## src/rtl/calc_ctrl.sv

```systemverilog
// rtl/calc_ctrl.sv - operand capture, ALU sequencing and result accumulator for the calculator
//
// Ports:
//   clk        in   system clock, all state updates on rising edge
//   rst_n      in   synchronous reset, active-low
//   sw_val     in   [WIDTH]  operand value from switches
//   op_sel     in   [2]      operation selector (00 pass A, 01 A+B, 10 A-B, 11 NOT A)
//   btn_load   in   debounced level, rising edge loads an operand
//   btn_exec   in   debounced level, rising edge executes or chains
//   btn_clear  in   debounced level, high level clears
//   alu_result in   [WIDTH]  combinational ALU result
//   alu_a      out  [WIDTH]  registered operand A
//   alu_b      out  [WIDTH]  registered operand B
//   alu_op     out  [2]      registered op code
//   acc        out  [WIDTH]  last captured result
//   ovf        out  signed overflow of last captured result
//   busy       out  high while in EXEC
//   done       out  one-cycle pulse on result capture
//   err        out  one-cycle pulse on illegal exec
//   state      out  [3]      current FSM state
module calc_ctrl #(
  parameter int WIDTH = 5
) (
  input  logic             clk,
  input  logic             rst_n,
  input  logic [WIDTH-1:0] sw_val,
  input  logic [1:0]       op_sel,
  input  logic             btn_load,
  input  logic             btn_exec,
  input  logic             btn_clear,
  input  logic [WIDTH-1:0] alu_result,
  output logic [WIDTH-1:0] alu_a,
  output logic [WIDTH-1:0] alu_b,
  output logic [1:0]       alu_op,
  output logic [WIDTH-1:0] acc,
  output logic             ovf,
  output logic             busy,
  output logic             done,
  output logic             err,
  output logic [2:0]       state
);

  typedef enum logic [2:0] {
    IDLE   = 3'd0,
    HAVE_A = 3'd1,
    HAVE_B = 3'd2,
    EXEC   = 3'd3,
    RESULT = 3'd4
  } state_t;

  state_t           cur, nxt;
  logic [WIDTH-1:0] a_n, b_n, acc_n;
  logic [1:0]       op_n;
  logic             ovf_n, done_n, err_n;
  logic             load_prev, exec_prev;
  logic             load_ev, exec_ev;
  logic             ovf_calc;

  assign load_ev = btn_load & ~load_prev;
  assign exec_ev = btn_exec & ~exec_prev;
  assign state   = cur;
  assign busy    = (cur == EXEC);

  // Sign-bit overflow test on the operands currently presented to the ALU.
  always_comb begin
    ovf_calc = 1'b0;
    case (alu_op)
      2'b01:   ovf_calc = (alu_a[WIDTH-1] == alu_b[WIDTH-1]) &&
                          (alu_result[WIDTH-1] != alu_a[WIDTH-1]);
      2'b10:   ovf_calc = (alu_a[WIDTH-1] != alu_b[WIDTH-1]) &&
                          (alu_result[WIDTH-1] != alu_a[WIDTH-1]);
      default: ovf_calc = 1'b0;
    endcase
  end

  always_comb begin
    nxt    = cur;
    a_n    = alu_a;
    b_n    = alu_b;
    op_n   = alu_op;
    acc_n  = acc;
    ovf_n  = ovf;
    done_n = 1'b0;
    err_n  = 1'b0;
    if (btn_clear) begin
      nxt   = IDLE;
      a_n   = '0;
      b_n   = '0;
      op_n  = '0;
      acc_n = '0;
      ovf_n = 1'b0;
    end else begin
      case (cur)
        IDLE: begin
          if (load_ev) begin
            a_n = sw_val;
            nxt = HAVE_A;
          end
        end
        HAVE_A: begin
          // load wins over a simultaneous exec rise
          if (load_ev) begin
            b_n = sw_val;
            nxt = HAVE_B;
          end else if (exec_ev) begin
            if (op_sel == 2'b00 || op_sel == 2'b11) begin
              op_n = op_sel;
              nxt  = EXEC;
            end else begin
              err_n = 1'b1;
            end
          end
        end
        HAVE_B: begin
          if (load_ev) begin
            b_n = sw_val;
          end else if (exec_ev) begin
            op_n = op_sel;
            nxt  = EXEC;
          end
        end
        EXEC: begin
          acc_n  = alu_result;
          ovf_n  = ovf_calc;
          done_n = 1'b1;
          nxt    = RESULT;
        end
        RESULT: begin
          if (load_ev) begin
            a_n = sw_val;
            b_n = '0;
            nxt = HAVE_A;
          end else if (exec_ev) begin
            a_n = acc;
            b_n = '0;
            nxt = HAVE_A;
          end
        end
        default: begin
          nxt   = IDLE;
          a_n   = '0;
          b_n   = '0;
          op_n  = '0;
          acc_n = '0;
          ovf_n = 1'b0;
        end
      endcase
    end
  end

  always_ff @(posedge clk) begin
    if (!rst_n) begin
      cur       <= IDLE;
      alu_a     <= '0;
      alu_b     <= '0;
      alu_op    <= '0;
      acc       <= '0;
      ovf       <= 1'b0;
      done      <= 1'b0;
      err       <= 1'b0;
      // history at 1 so a button held through reset gives no edge
      load_prev <= 1'b1;
      exec_prev <= 1'b1;
    end else begin
      cur       <= nxt;
      alu_a     <= a_n;
      alu_b     <= b_n;
      alu_op    <= op_n;
      acc       <= acc_n;
      ovf       <= ovf_n;
      done      <= done_n;
      err       <= err_n;
      load_prev <= btn_load;
      exec_prev <= btn_exec;
    end
  end

endmodule

```

## config.mk

```make
export PLATFORM = asap7
export DESIGN_NAME = calc_ctrl
export DESIGN_NICKNAME = d
export VERILOG_FILES = /design/src/rtl/calc_ctrl.sv
export SDC_FILE = /design/constraint.sdc
export NUM_CORES = 1
export LEC_CHECK = 0
export ABC_AREA = 1
export BUFFER_PORTS_ARGS = -buffer_cell BUFx2_ASAP7_75t_R
export CORE_MARGIN = 1
export CORE_UTILIZATION = 35
export CORNER = TC
export CTS_BUF_LIST = BUFx8_ASAP7_75t_R BUFx16f_ASAP7_75t_R
export DETAILED_ROUTE_END_ITERATION = 6
export GPL_TIMING_DRIVEN = 0
export SYNTH_ARGS = -nofsm -noshare
export SYNTH_HDL_FRONTEND = slang
export SYNTH_SLANG_ARGS = --single-unit
```

## constraint.sdc

```tcl
# times in ps, capacitances in fF
create_clock -name clk -period 220 [get_ports clk]
set_input_delay 55 -clock clk [delete_from_list [all_inputs] [get_ports clk]]
set_output_delay 55 -clock clk [all_outputs]
set_load 5 [all_outputs]
```

==> metrics, run 1 <==
status finished with violations; violated checks negative setup slack; Hold Fails Final Rpt 0; Post-Syn Area 25.1 µm²; final period utilization 110%; Core ar. 70.5 µm²; CTS Root Cell BUFx8; M2 wire length 213 µm; Clock Latency Late Sink 48 ps; Layout Nets 297; share of layout cells above drive strength 1 40.5%; Slew HR 81.1%; Worst Skew 3.40 ps; nature of the critical path startpoint flip-flop; CTS tree done; # setup viols final 17; M4 wire length 34 µm; 1st-iter DRT viols 19; Post-Route WL 497 µm; DRC 0; Synth Warn # 1; Cell variety after synth 27; Die Ht 10.5 µm; Clock Sinks 25; Max VDD drop 2.99 mV; Pleak 36.0 nW; register area share after synthesis 29.0%; Adder-Cell Fraction of Synth Area 0%; R2R Setup Slk -15 ps; type of element capturing the critical path output port; CP startpoint state[0]; area grow syn2layout 35.8%; non-filler cells in the finished layout 341; Num CTS Buffers 3; Crit Path Class flip-flop to output port; pwr dens 9470 mW/mm²; M3 wire length 227 µm; complex-gate fraction of the synthesized area 25.1%; first-pass GRT wire length 804 µm; Period minus WS final 243 ps; commonest non-fill, non-tap cell in the layout BUFx2; number of global-route vias before repair 1761; largest net degree at the start of global routing 16; R2R Path Start state[0]; max_cap viols 0; placed cell count 311; antenna violation net count after detailed routing 0; pre-CTS worst setup slack -64.7 ps; max-slew violations 0; post-route cell area 34.1 µm²; worst-path maximum fanout 4; simple-gate portion of the synthesized area 31.8%; Initial Util 35.6%; depth of the most critical reg-to-reg path 9; CP max stage cell DFFHQNx1; Least-Margin Pin Slew 60.3 ps; WHS Endpoint exec_prev; worst reg2reg endpoint alu_b[4]; H-tree level count 1; critical path's largest stage delay 55 ps; syn avg cell area 0.120 µm²; Routability Congestion 0.509; diodes inserted 0; combinational family with the most area after synthesis simple AND/OR/NAND/NOR gates; Required @ worst endpoint 165 ps; # rows 31; worst setup margin -22.7 ps; grt ovf 0; fmax 4120 MHz; Max Used Layer M5; RSZ-0062 raised after global routing true; hold crit path type input pin to flip-flop; Clk pin slew, worst setup/hold paths 19 ps; Placement Cell Area 30.1 µm²; cell count after synthesis 210; IO Count 41; syn nets 227; Layout fillers 403; post-DR wirelength/cell 1.46 µm; clk buf depth 2; vias 1858; most frequent cells in the layout 37 x BUFx2, 34 x INVx1, 25 x NAND2x1, 25 x DFFHQNx1; Via-to-Cell Ratio 5.45; critical-path cell list BUFx12, INVx8, NAND2x2, NOR2x2, BUFx6f; Total Routing Usage GR 5.67%; router iterations before antenna repair 2; Hold Path Cell Cnt 3; signal arrival time at the worst endpoint 188 ps; XOR/XNOR Fraction of Synth Area 1.91%; Buffers on Ports 39; die area 110 µm²; synthesized flop and latch total 25; Die X 10.5 µm; post-DP HPWL 386 µm; Hold Crit Start btn_exec
[timing repair]
item | 4_1_cts | 5_1_grt
hold buffers | 0 | 0
pin swaps | 7 | 5
gates resized for setup | 14 | 6
setup buffers | 21 | 5
endpoints found under the setup margin | 19 | 21
[kinds of logic after synthesis]
group	Yosys count
AO/OA/AOI/OAI	53
flip-flops	25
XOR/XNOR	3
buffers and inverters	49
AND/OR/NAND/NOR	80
[critical path: cells and delay by family, from the launching register on]
kind	cells	cell delay, ps
buffers and inverters	3	56
flip-flops	1	55
AND/OR/NAND/NOR	2	27
[cells in the mapped netlist]
| master | count | share of area [%] |
|---|---|---|
| AO21x1 | 1 | 0.35 |
| OAI22x1 | 1 | 0.58 |
| DFFHQNx1 | 25 | 29 |
| NAND2x1 | 28 | 9.7 |
| NAND2x2 | 4 | 2.3 |
| BUFx6f | 2 | 1.2 |
| INVx1 | 36 | 6.3 |
| INVx2 | 5 | 1.2 |
| AND4x1 | 2 | 0.81 |
| XNOR2x2 | 2 | 1.3 |
| NOR2x1 | 16 | 5.6 |
| BUFx2 | 1 | 0.29 |
| AND2x4 | 1 | 0.58 |
| AND2x2 | 9 | 3.1 |
| NAND3x1 | 6 | 3.8 |
| AOI21x1 | 22 | 10 |
| NOR3x1 | 1 | 0.64 |
| AO22x1 | 5 | 2.6 |
| OAI21x1 | 22 | 10 |
| INVx6 | 2 | 0.93 |
| XOR2x2 | 1 | 0.64 |
| INVx3 | 1 | 0.29 |
| BUFx12f | 2 | 2.1 |
| AND3x1 | 10 | 3.5 |
| NOR2x2 | 3 | 1.7 |
| OA21x2 | 1 | 0.41 |
| AOI211x1 | 1 | 0.70 |
[state kept, by name, indices dropped and copies added, names as in the netlist]
| signal | count |
|---|---|
| acc | 5 |
| alu_b | 5 |
| exec_prev | 1 |
| err | 1 |
| alu_op | 2 |
| state | 3 |
| ovf | 1 |
| load_prev | 1 |
| alu_a | 5 |
| done | 1 |
[cell type report]
cell class | count | area [µm²] | area share [%]
tap | 62 | 1.81 | 5.30
multi-input combinational | 136 | 15.5 | 45.5
buffer | 5 | 0.831 | 2.43
sequential | 25 | 7.29 | 21.4
inverter | 44 | 2.32 | 6.79
clock buffer | 4 | 0.846 | 2.48
timing repair buffer | 65 | 5.51 | 16.1
[where the power goes]
group | internal, W | total (W) | switching [W]
logic | 0.0000238 | 0.0000598 | 0.0000360
clock network | 0.0000775 | 0.000127 | 0.0000490
registers | 0.000136 | 0.000137 | 0.000000865
total | 0.000237 | 0.000323 | 0.0000859
[per-layer routing]
metal	vias up	track usage, %
M1	796	-
M2	972	13.1
M3	69	10.6
M4	21	1.87
M5	0	2.26
M6	0	0
M7	-	0
[worst max-delay path by stage]
stage	end	slack, ps
3_5_place_dp	alu_a[1]	-65
3_3_place_gp	alu_a[4]	-64
4_1_cts	busy	-22
2_1_floorplan	alu_a[0]	-29
6_report	busy	-23
5_1_grt	busy	-29
[metrics by stage]
stage | hold slack [ps] | power, W | util, % | setup TNS [ps]
global route | 25.1 | 0.000330 | 48.4 | -247
finish | 25.9 | 0.000323 | 48.4 | -130
floorplan | 56.3 | 0.000182 | - | -207
CTS | 25.3 | 0.000323 | 47.4 | -118
detailed placement | 63.6 | 0.000194 | 42.7 | -526
global placement | 63.0 | 0.000194 | 42.7 | -507
Note: power is estimated with default switching activity, not from simulation.
==> inputs of run 2 (changes only) <==
==> constraint.sdc (replaced) <==
# times in ps, capacitances in fF
create_clock -name clk -period 220 [get_ports clk]
set_input_delay 0 -clock clk [delete_from_list [all_inputs] [get_ports clk]]
set_output_delay 0 -clock clk [all_outputs]
set_load 5 [all_outputs]
==> run 2 against run 1 <==
  * The flow finishes with violations (negative hold slack, negative setup slack)
  * Largest power group unchanged
  * Maximum frequency up 8.9%
  * Global-route usage about the same
  * Critical path depth up 3
  * Register-to-register slack better by 12 ps
  * Clock power about the same
  * First-iteration DRC count up 21%
  * Sequential power about the same
  * Highest routed layer unchanged
  * Clock skew down 0.41 ps
  * Setup slack better by 20 ps
==> metrics, run 2 (synthesis results as in run 1) <==
violated checks negative hold slack, negative setup slack; Layout Nets 311; Worst Skew 2.98 ps; Via-to-Cell Ratio 5.39; type of element capturing the critical path flip-flop; Period minus WS final 223 ps; final period utilization 101%; Total Routing Usage GR 5.70%; worst hold slack -0.198 ps; most frequent cells in the layout 59 x BUFx2, 34 x INVx1, 26 x NAND2x1; worst-path maximum fanout 8; die area 110 µm²; Core Util, Final 49.0%; Crit Path Class flip-flop to flip-flop; antenna violation net count after detailed routing 0; fmax 4490 MHz; Core ar. 70.5 µm²; H-tree level count 1; IO Count 41; share of layout cells above drive strength 1 42.7%; # setup viols final 2; grt ovf 0; status finished with violations; vias 1915; most frequent CP cell NAND2x2; CTS Root Cell BUFx8; Num CTS Buffers 3; Initial Util 35.6%; Pleak 35.0 nW; Hold Fails Final Rpt 1; max_cap viols 0; Clock Latency Late Sink 48 ps; area grow syn2layout 37.6%; critical path's largest stage delay 54 ps; router iterations before antenna repair 4; post-DR wirelength/cell 1.39 µm; Die X 10.5 µm; CP max stage cell DFFHQNx1; first-pass GRT wire length 811 µm; # rows 31; commonest non-fill, non-tap cell in the layout BUFx2; Clk pin slew, worst setup/hold paths 19 ps; area taken by multi-input logic gates 15.3 µm²; signal arrival time at the worst endpoint 258 ps; Post-Route WL 494 µm; Layout fillers 401; Largest regs acc (5), alu_a (5), alu_b (5); diodes inserted 0; pwr dens 9470 mW/mm²; critical-path cell list BUFx12, NAND2x2, NOR2x2, NAND2x2, NAND2x2, INVx3, AOI21x1, NOR2x1; Buffers on Ports 39; pre-CTS worst setup slack -59.1 ps; Reg area 7.29 µm²; RSZ-0062 raised after global routing true; Slew HR 81.0%; Routability Congestion 0.509; 1st-iter DRT viols 23; post-DP HPWL 386 µm; Least-Margin Pin Slew 60.7 ps; worst setup margin -2.85 ps; Required @ worst endpoint 255 ps; Clock Sinks 25; nature of the critical path startpoint flip-flop; Max VDD drop 2.95 mV; clk buf depth 2; DRC 0; max-slew violations 0; Die Ht 10.5 µm; hold crit path type input pin to flip-flop; CTS tree done; number of global-route vias before repair 1837; largest net degree at the start of global routing 16
[run 2: repair_timing]
item / in CTS / in global routing
hold buffers: 19 / 0
gates resized for setup: 2 / 5
pin swaps: 13 / 9
gates cloned: 0 / 0
setup buffers: 14 / 7
hold endpoints to repair: 9 / 0
endpoints found under the setup margin: 14 / 13
[run 2: worst max-delay path, delay by kind of cell, from the launching register on]
family	cells	cell delay, ps
compound gates	1	13
buf+inv	2	50
flops	1	54
simple gates	5	89
[run 2: area by class of cell]
class	count	area share, %
buffer	5	2.40
clock buffer	4	2.45
inverter	44	6.70
multi-input combinational	136	44.2
sequential	25	21.1
tap	62	5.23
timing repair buffer	79	18.0
[run 2: worst paths after layout]
path	startpoint	to	slack, ps	cells after the start
setup reg to reg	state[0]	alu_b[4]	-3	8
setup / recovery	state[0]	alu_b[4]	-3	8
hold / removal	sw_val[1]	alu_b[1]	-0.2	5
hold reg to reg	alu_b[2]	alu_b[2]	63	3
[run 2: stage by stage]
stage                     std cells  setup TNS, ps  instance area [µm²]  power (W)
after global placement          311           -430                 30.1   0.000194
after CTS                       348          -10.6                 33.8   0.000327
after detailed placement        311           -441                 30.1   0.000194
after floorplan                 210           -207                 25.5   0.000182
after global routing            355          -35.7                 34.6   0.000335
final                           355          -3.54                 34.6   0.000328
[run 2: per-layer routing]
layer	routed length (µm)	GRT usage [%]
M7	0	0
M6	0	0
M5	19	2.03
M4	38	1.95
M3	232	11.3
M2	203	12.5
[run 2: where the power goes]
group | internal, W | total [W] | switching (W) | leakage [nW]
sequential | 0.000136 | 0.000137 | 0.000000954 | 5.49
clock | 0.0000775 | 0.000126 | 0.0000487 | 1.23
combinational | 0.0000275 | 0.0000644 | 0.0000368 | 28.3
==> inputs of run 3 (changes only) <==
--- a/config.mk
+++ b/config.mk
@@ -5,14 +5,15 @@
 export SDC_FILE = /design/constraint.sdc
 export NUM_CORES = 1
 export LEC_CHECK = 0
-export ABC_AREA = 1
 export BUFFER_PORTS_ARGS = -buffer_cell BUFx2_ASAP7_75t_R
 export CORE_MARGIN = 1
 export CORE_UTILIZATION = 35
 export CORNER = TC
 export CTS_BUF_LIST = BUFx8_ASAP7_75t_R BUFx16f_ASAP7_75t_R
+export CTS_CLUSTER_DIAMETER = 50
 export DETAILED_ROUTE_END_ITERATION = 6
 export GPL_TIMING_DRIVEN = 0
+export PLACE_DENSITY_LB_ADDON = 0.3
 export SYNTH_ARGS = -nofsm -noshare
 export SYNTH_HDL_FRONTEND = slang
 export SYNTH_SLANG_ARGS = --single-unit
==> run 3 against run 2 <==
  * The run ends with negative setup slack unresolved
  * Final area decreased by 25%
  * Routed wire length is 19% lower
  * Critical path depth down 3
  * Clock power decreased by 31%
  * Total power shrank 20%
  * Non-clock buffer count down 4
  * Core utilization rose by 3.1 points
  * Register-to-register slack gained 3 ps
  * Critical path type unchanged
  * Highest routed layer unchanged
==> metrics, run 3 <==
status finished with violations; violated checks negative setup slack; syn avg cell area 0.129 µm²; RSZ-0062 raised after global routing true; worst setup margin -0.294 ps; CTS Root Cell BUFx8; Layout Nets 235; final period utilization 100%; post-DP HPWL 295 µm; hold crit path type input pin to flip-flop; worst-path maximum fanout 6; non-filler cells in the finished layout 269; fraction of registers with async set/reset 0%; syn nets 155; Core Util, Final 52.2%; fmax 4540 MHz; Yosys top cell area share 40.9%; 1st-iter DRT viols 28; Die X 9.13 µm; Sw Ratio 22.0%; die area 83.4 µm²; type of element capturing the critical path flip-flop; max_cap viols 0; most frequent cells after synthesis 25 x DFFHQNx1, 25 x INVx1, 11 x AO32x1; signal arrival time at the worst endpoint 254 ps; Synth Warn # 1; diodes inserted 0; Least-Margin Pin Slew 49.2 ps; sequential share of power 52.6%; number of global-route vias before repair 1572; Required @ worst endpoint 254 ps; Core ar. 49.7 µm²; Clk pin slew, worst setup/hold paths 17 ps; synthesized flop and latch total 25; largest net degree at the start of global routing 14; grt ovf 0; Via-to-Cell Ratio 5.84; # rows 26; Int Pwr 0.000204 W; M4 wire length 39 µm; nature of the critical path startpoint flip-flop; synth top area cells DFFHQNx1 41%, AO32x1 7.2%, INVx1 6.1%; cell count after synthesis 138; Worst Skew 2.04 ps; clock network fraction of total power 33.4%; post-DR wirelength/cell 1.48 µm; Post-Route WL 398 µm; area grow syn2layout 45.4%; Post-Syn Area 17.8 µm²; commonest non-fill, non-tap cell in the layout BUFx2; Routability Congestion 0.502; Period minus WS final 220 ps; pre-CTS worst setup slack -30.0 ps; Num CTS Buffers 3; Buffers on Ports 40; antenna violation net count after detailed routing 0; pwr dens 10100 mW/mm²; IO Count 41; register area share after synthesis 40.9%; Die Ht 9.13 µm; clk buf depth 2; H-tree level count 1; M2 wire length 155 µm; sw power 0.0000575 W; Clock Sinks 25; max-slew violations 0; Max VDD drop 3.56 mV; most frequent cells in the layout 70 x BUFx2, 26 x INVx1, 25 x DFFHQNx1; Crit Path Class flip-flop to flip-flop; router iterations before antenna repair 3; Cell variety after synth 25; Pleak 26.4 nW; Initial Util 35.9%; Clock Latency Late Sink 46 ps; # setup viols final 1; Total Routing Usage GR 6.20%; M3 wire length 185 µm; vias 1571; Main synth FF type DFFHQNx1; placed cell count 230; DRC 0; Largest regs acc (5), alu_a (5), alu_b (5); CTS tree done; Total Power 0.000261 W; Hold Fails Final Rpt 0; Slew HR 84.6%; Combinational Power Share 14.0%; share of layout cells above drive strength 1 53.5%; first-pass GRT wire length 687 µm; cell accounting for the most synthesized area DFFHQNx1
==> run 3: changes by cell type after synthesis, moves of 11 or more <==
cell,change
AOI21x1,-20
NOR2x1,-14
AO32x1,+11
NAND2x1,-19
INVx1,-11
OAI21x1,-20
==> run 3: through the flow <==
step | cell area [µm²] | setup TNS, ps | hold slack, ps
2_1_floorplan | 17.8 | -50.9 | -5.29
3_3_place_gp | 22.2 | -209 | 21.2
3_5_place_dp | 22.2 | -223 | 22.5
4_1_cts | 25.6 | 0 | 0.629
5_1_grt | 25.9 | -13.9 | 0.827
6_report | 25.9 | -0.294 | 0.990
==> run 3: kinds of logic after synthesis <==
kind of cell,synth area share [%]
xor+xnor,3.60
simple gates,21.8
flops,40.9
buf+inv,9.41
compound gates,24.2
==> run 3: cell type report <==
class                      count  area [µm²]
sequential                    25        7.29
tap                           52        1.52
clock inverter                 1      0.0437
timing repair buffer          75        5.76
buffer                         5       0.510
multi-input combinational     82        9.10
fill                         251        23.8
clock buffer                   3       0.525
inverter                      26        1.17
==> run 3: repair_timing <==
| item | in CTS | in global routing |
|---|---|---|
| pin swaps | 2 | 3 |
| setup buffers | 6 | 2 |
| gates resized for setup | 3 | 2 |
| hold buffers | 27 | 0 |
| endpoints found under the setup margin | 10 | 11 |
| endpoints found under the hold margin | 19 | 0 |
==> run 3: power groups by stage <==
| stage | Sequential [W] | Combinational [W] | Clock (W) |
|---|---|---|---|
| after floorplan | 0.000142 | 0.0000175 | 0 |
| after global placement | 0.000142 | 0.0000264 | 0 |
| after detailed placement | 0.000142 | 0.0000267 | 0 |
| after CTS | 0.000137 | 0.0000360 | 0.0000894 |
| after global routing | 0.000137 | 0.0000382 | 0.0000932 |
| final | 0.000137 | 0.0000365 | 0.0000874 |
==> run 3: path summary, 6_finish.rpt <==
kind / startpoint / to / slack (ps) / cells past startpoint
worst max-delay path: state[1] / alu_b[1] / -0.3 / 5
worst max register to register: state[1] / alu_b[1] / -0.3 / 5
worst min register to register: ovf / ovf / 64 / 2
worst min-delay path: op_sel[1] / err / 1 / 3
==> run 3: routing by layer <==
layer,vias up,part of all wire [%],GRT usage [%]
M6,0,0,0
M3,88,46,12.0
M2,823,39,13.0
M1,640,-,-
M7,-,0,0
M5,0,4.3,2.40
M4,20,9.8,2.73
==> run 3: critical path, cell delays in order (launching register included) <==
cell	delay (ps)
DFFHQNx1	53
BUFx6f	24
XOR2x2	40
AND2x4	22
AO221x1	37
AO32x1	31
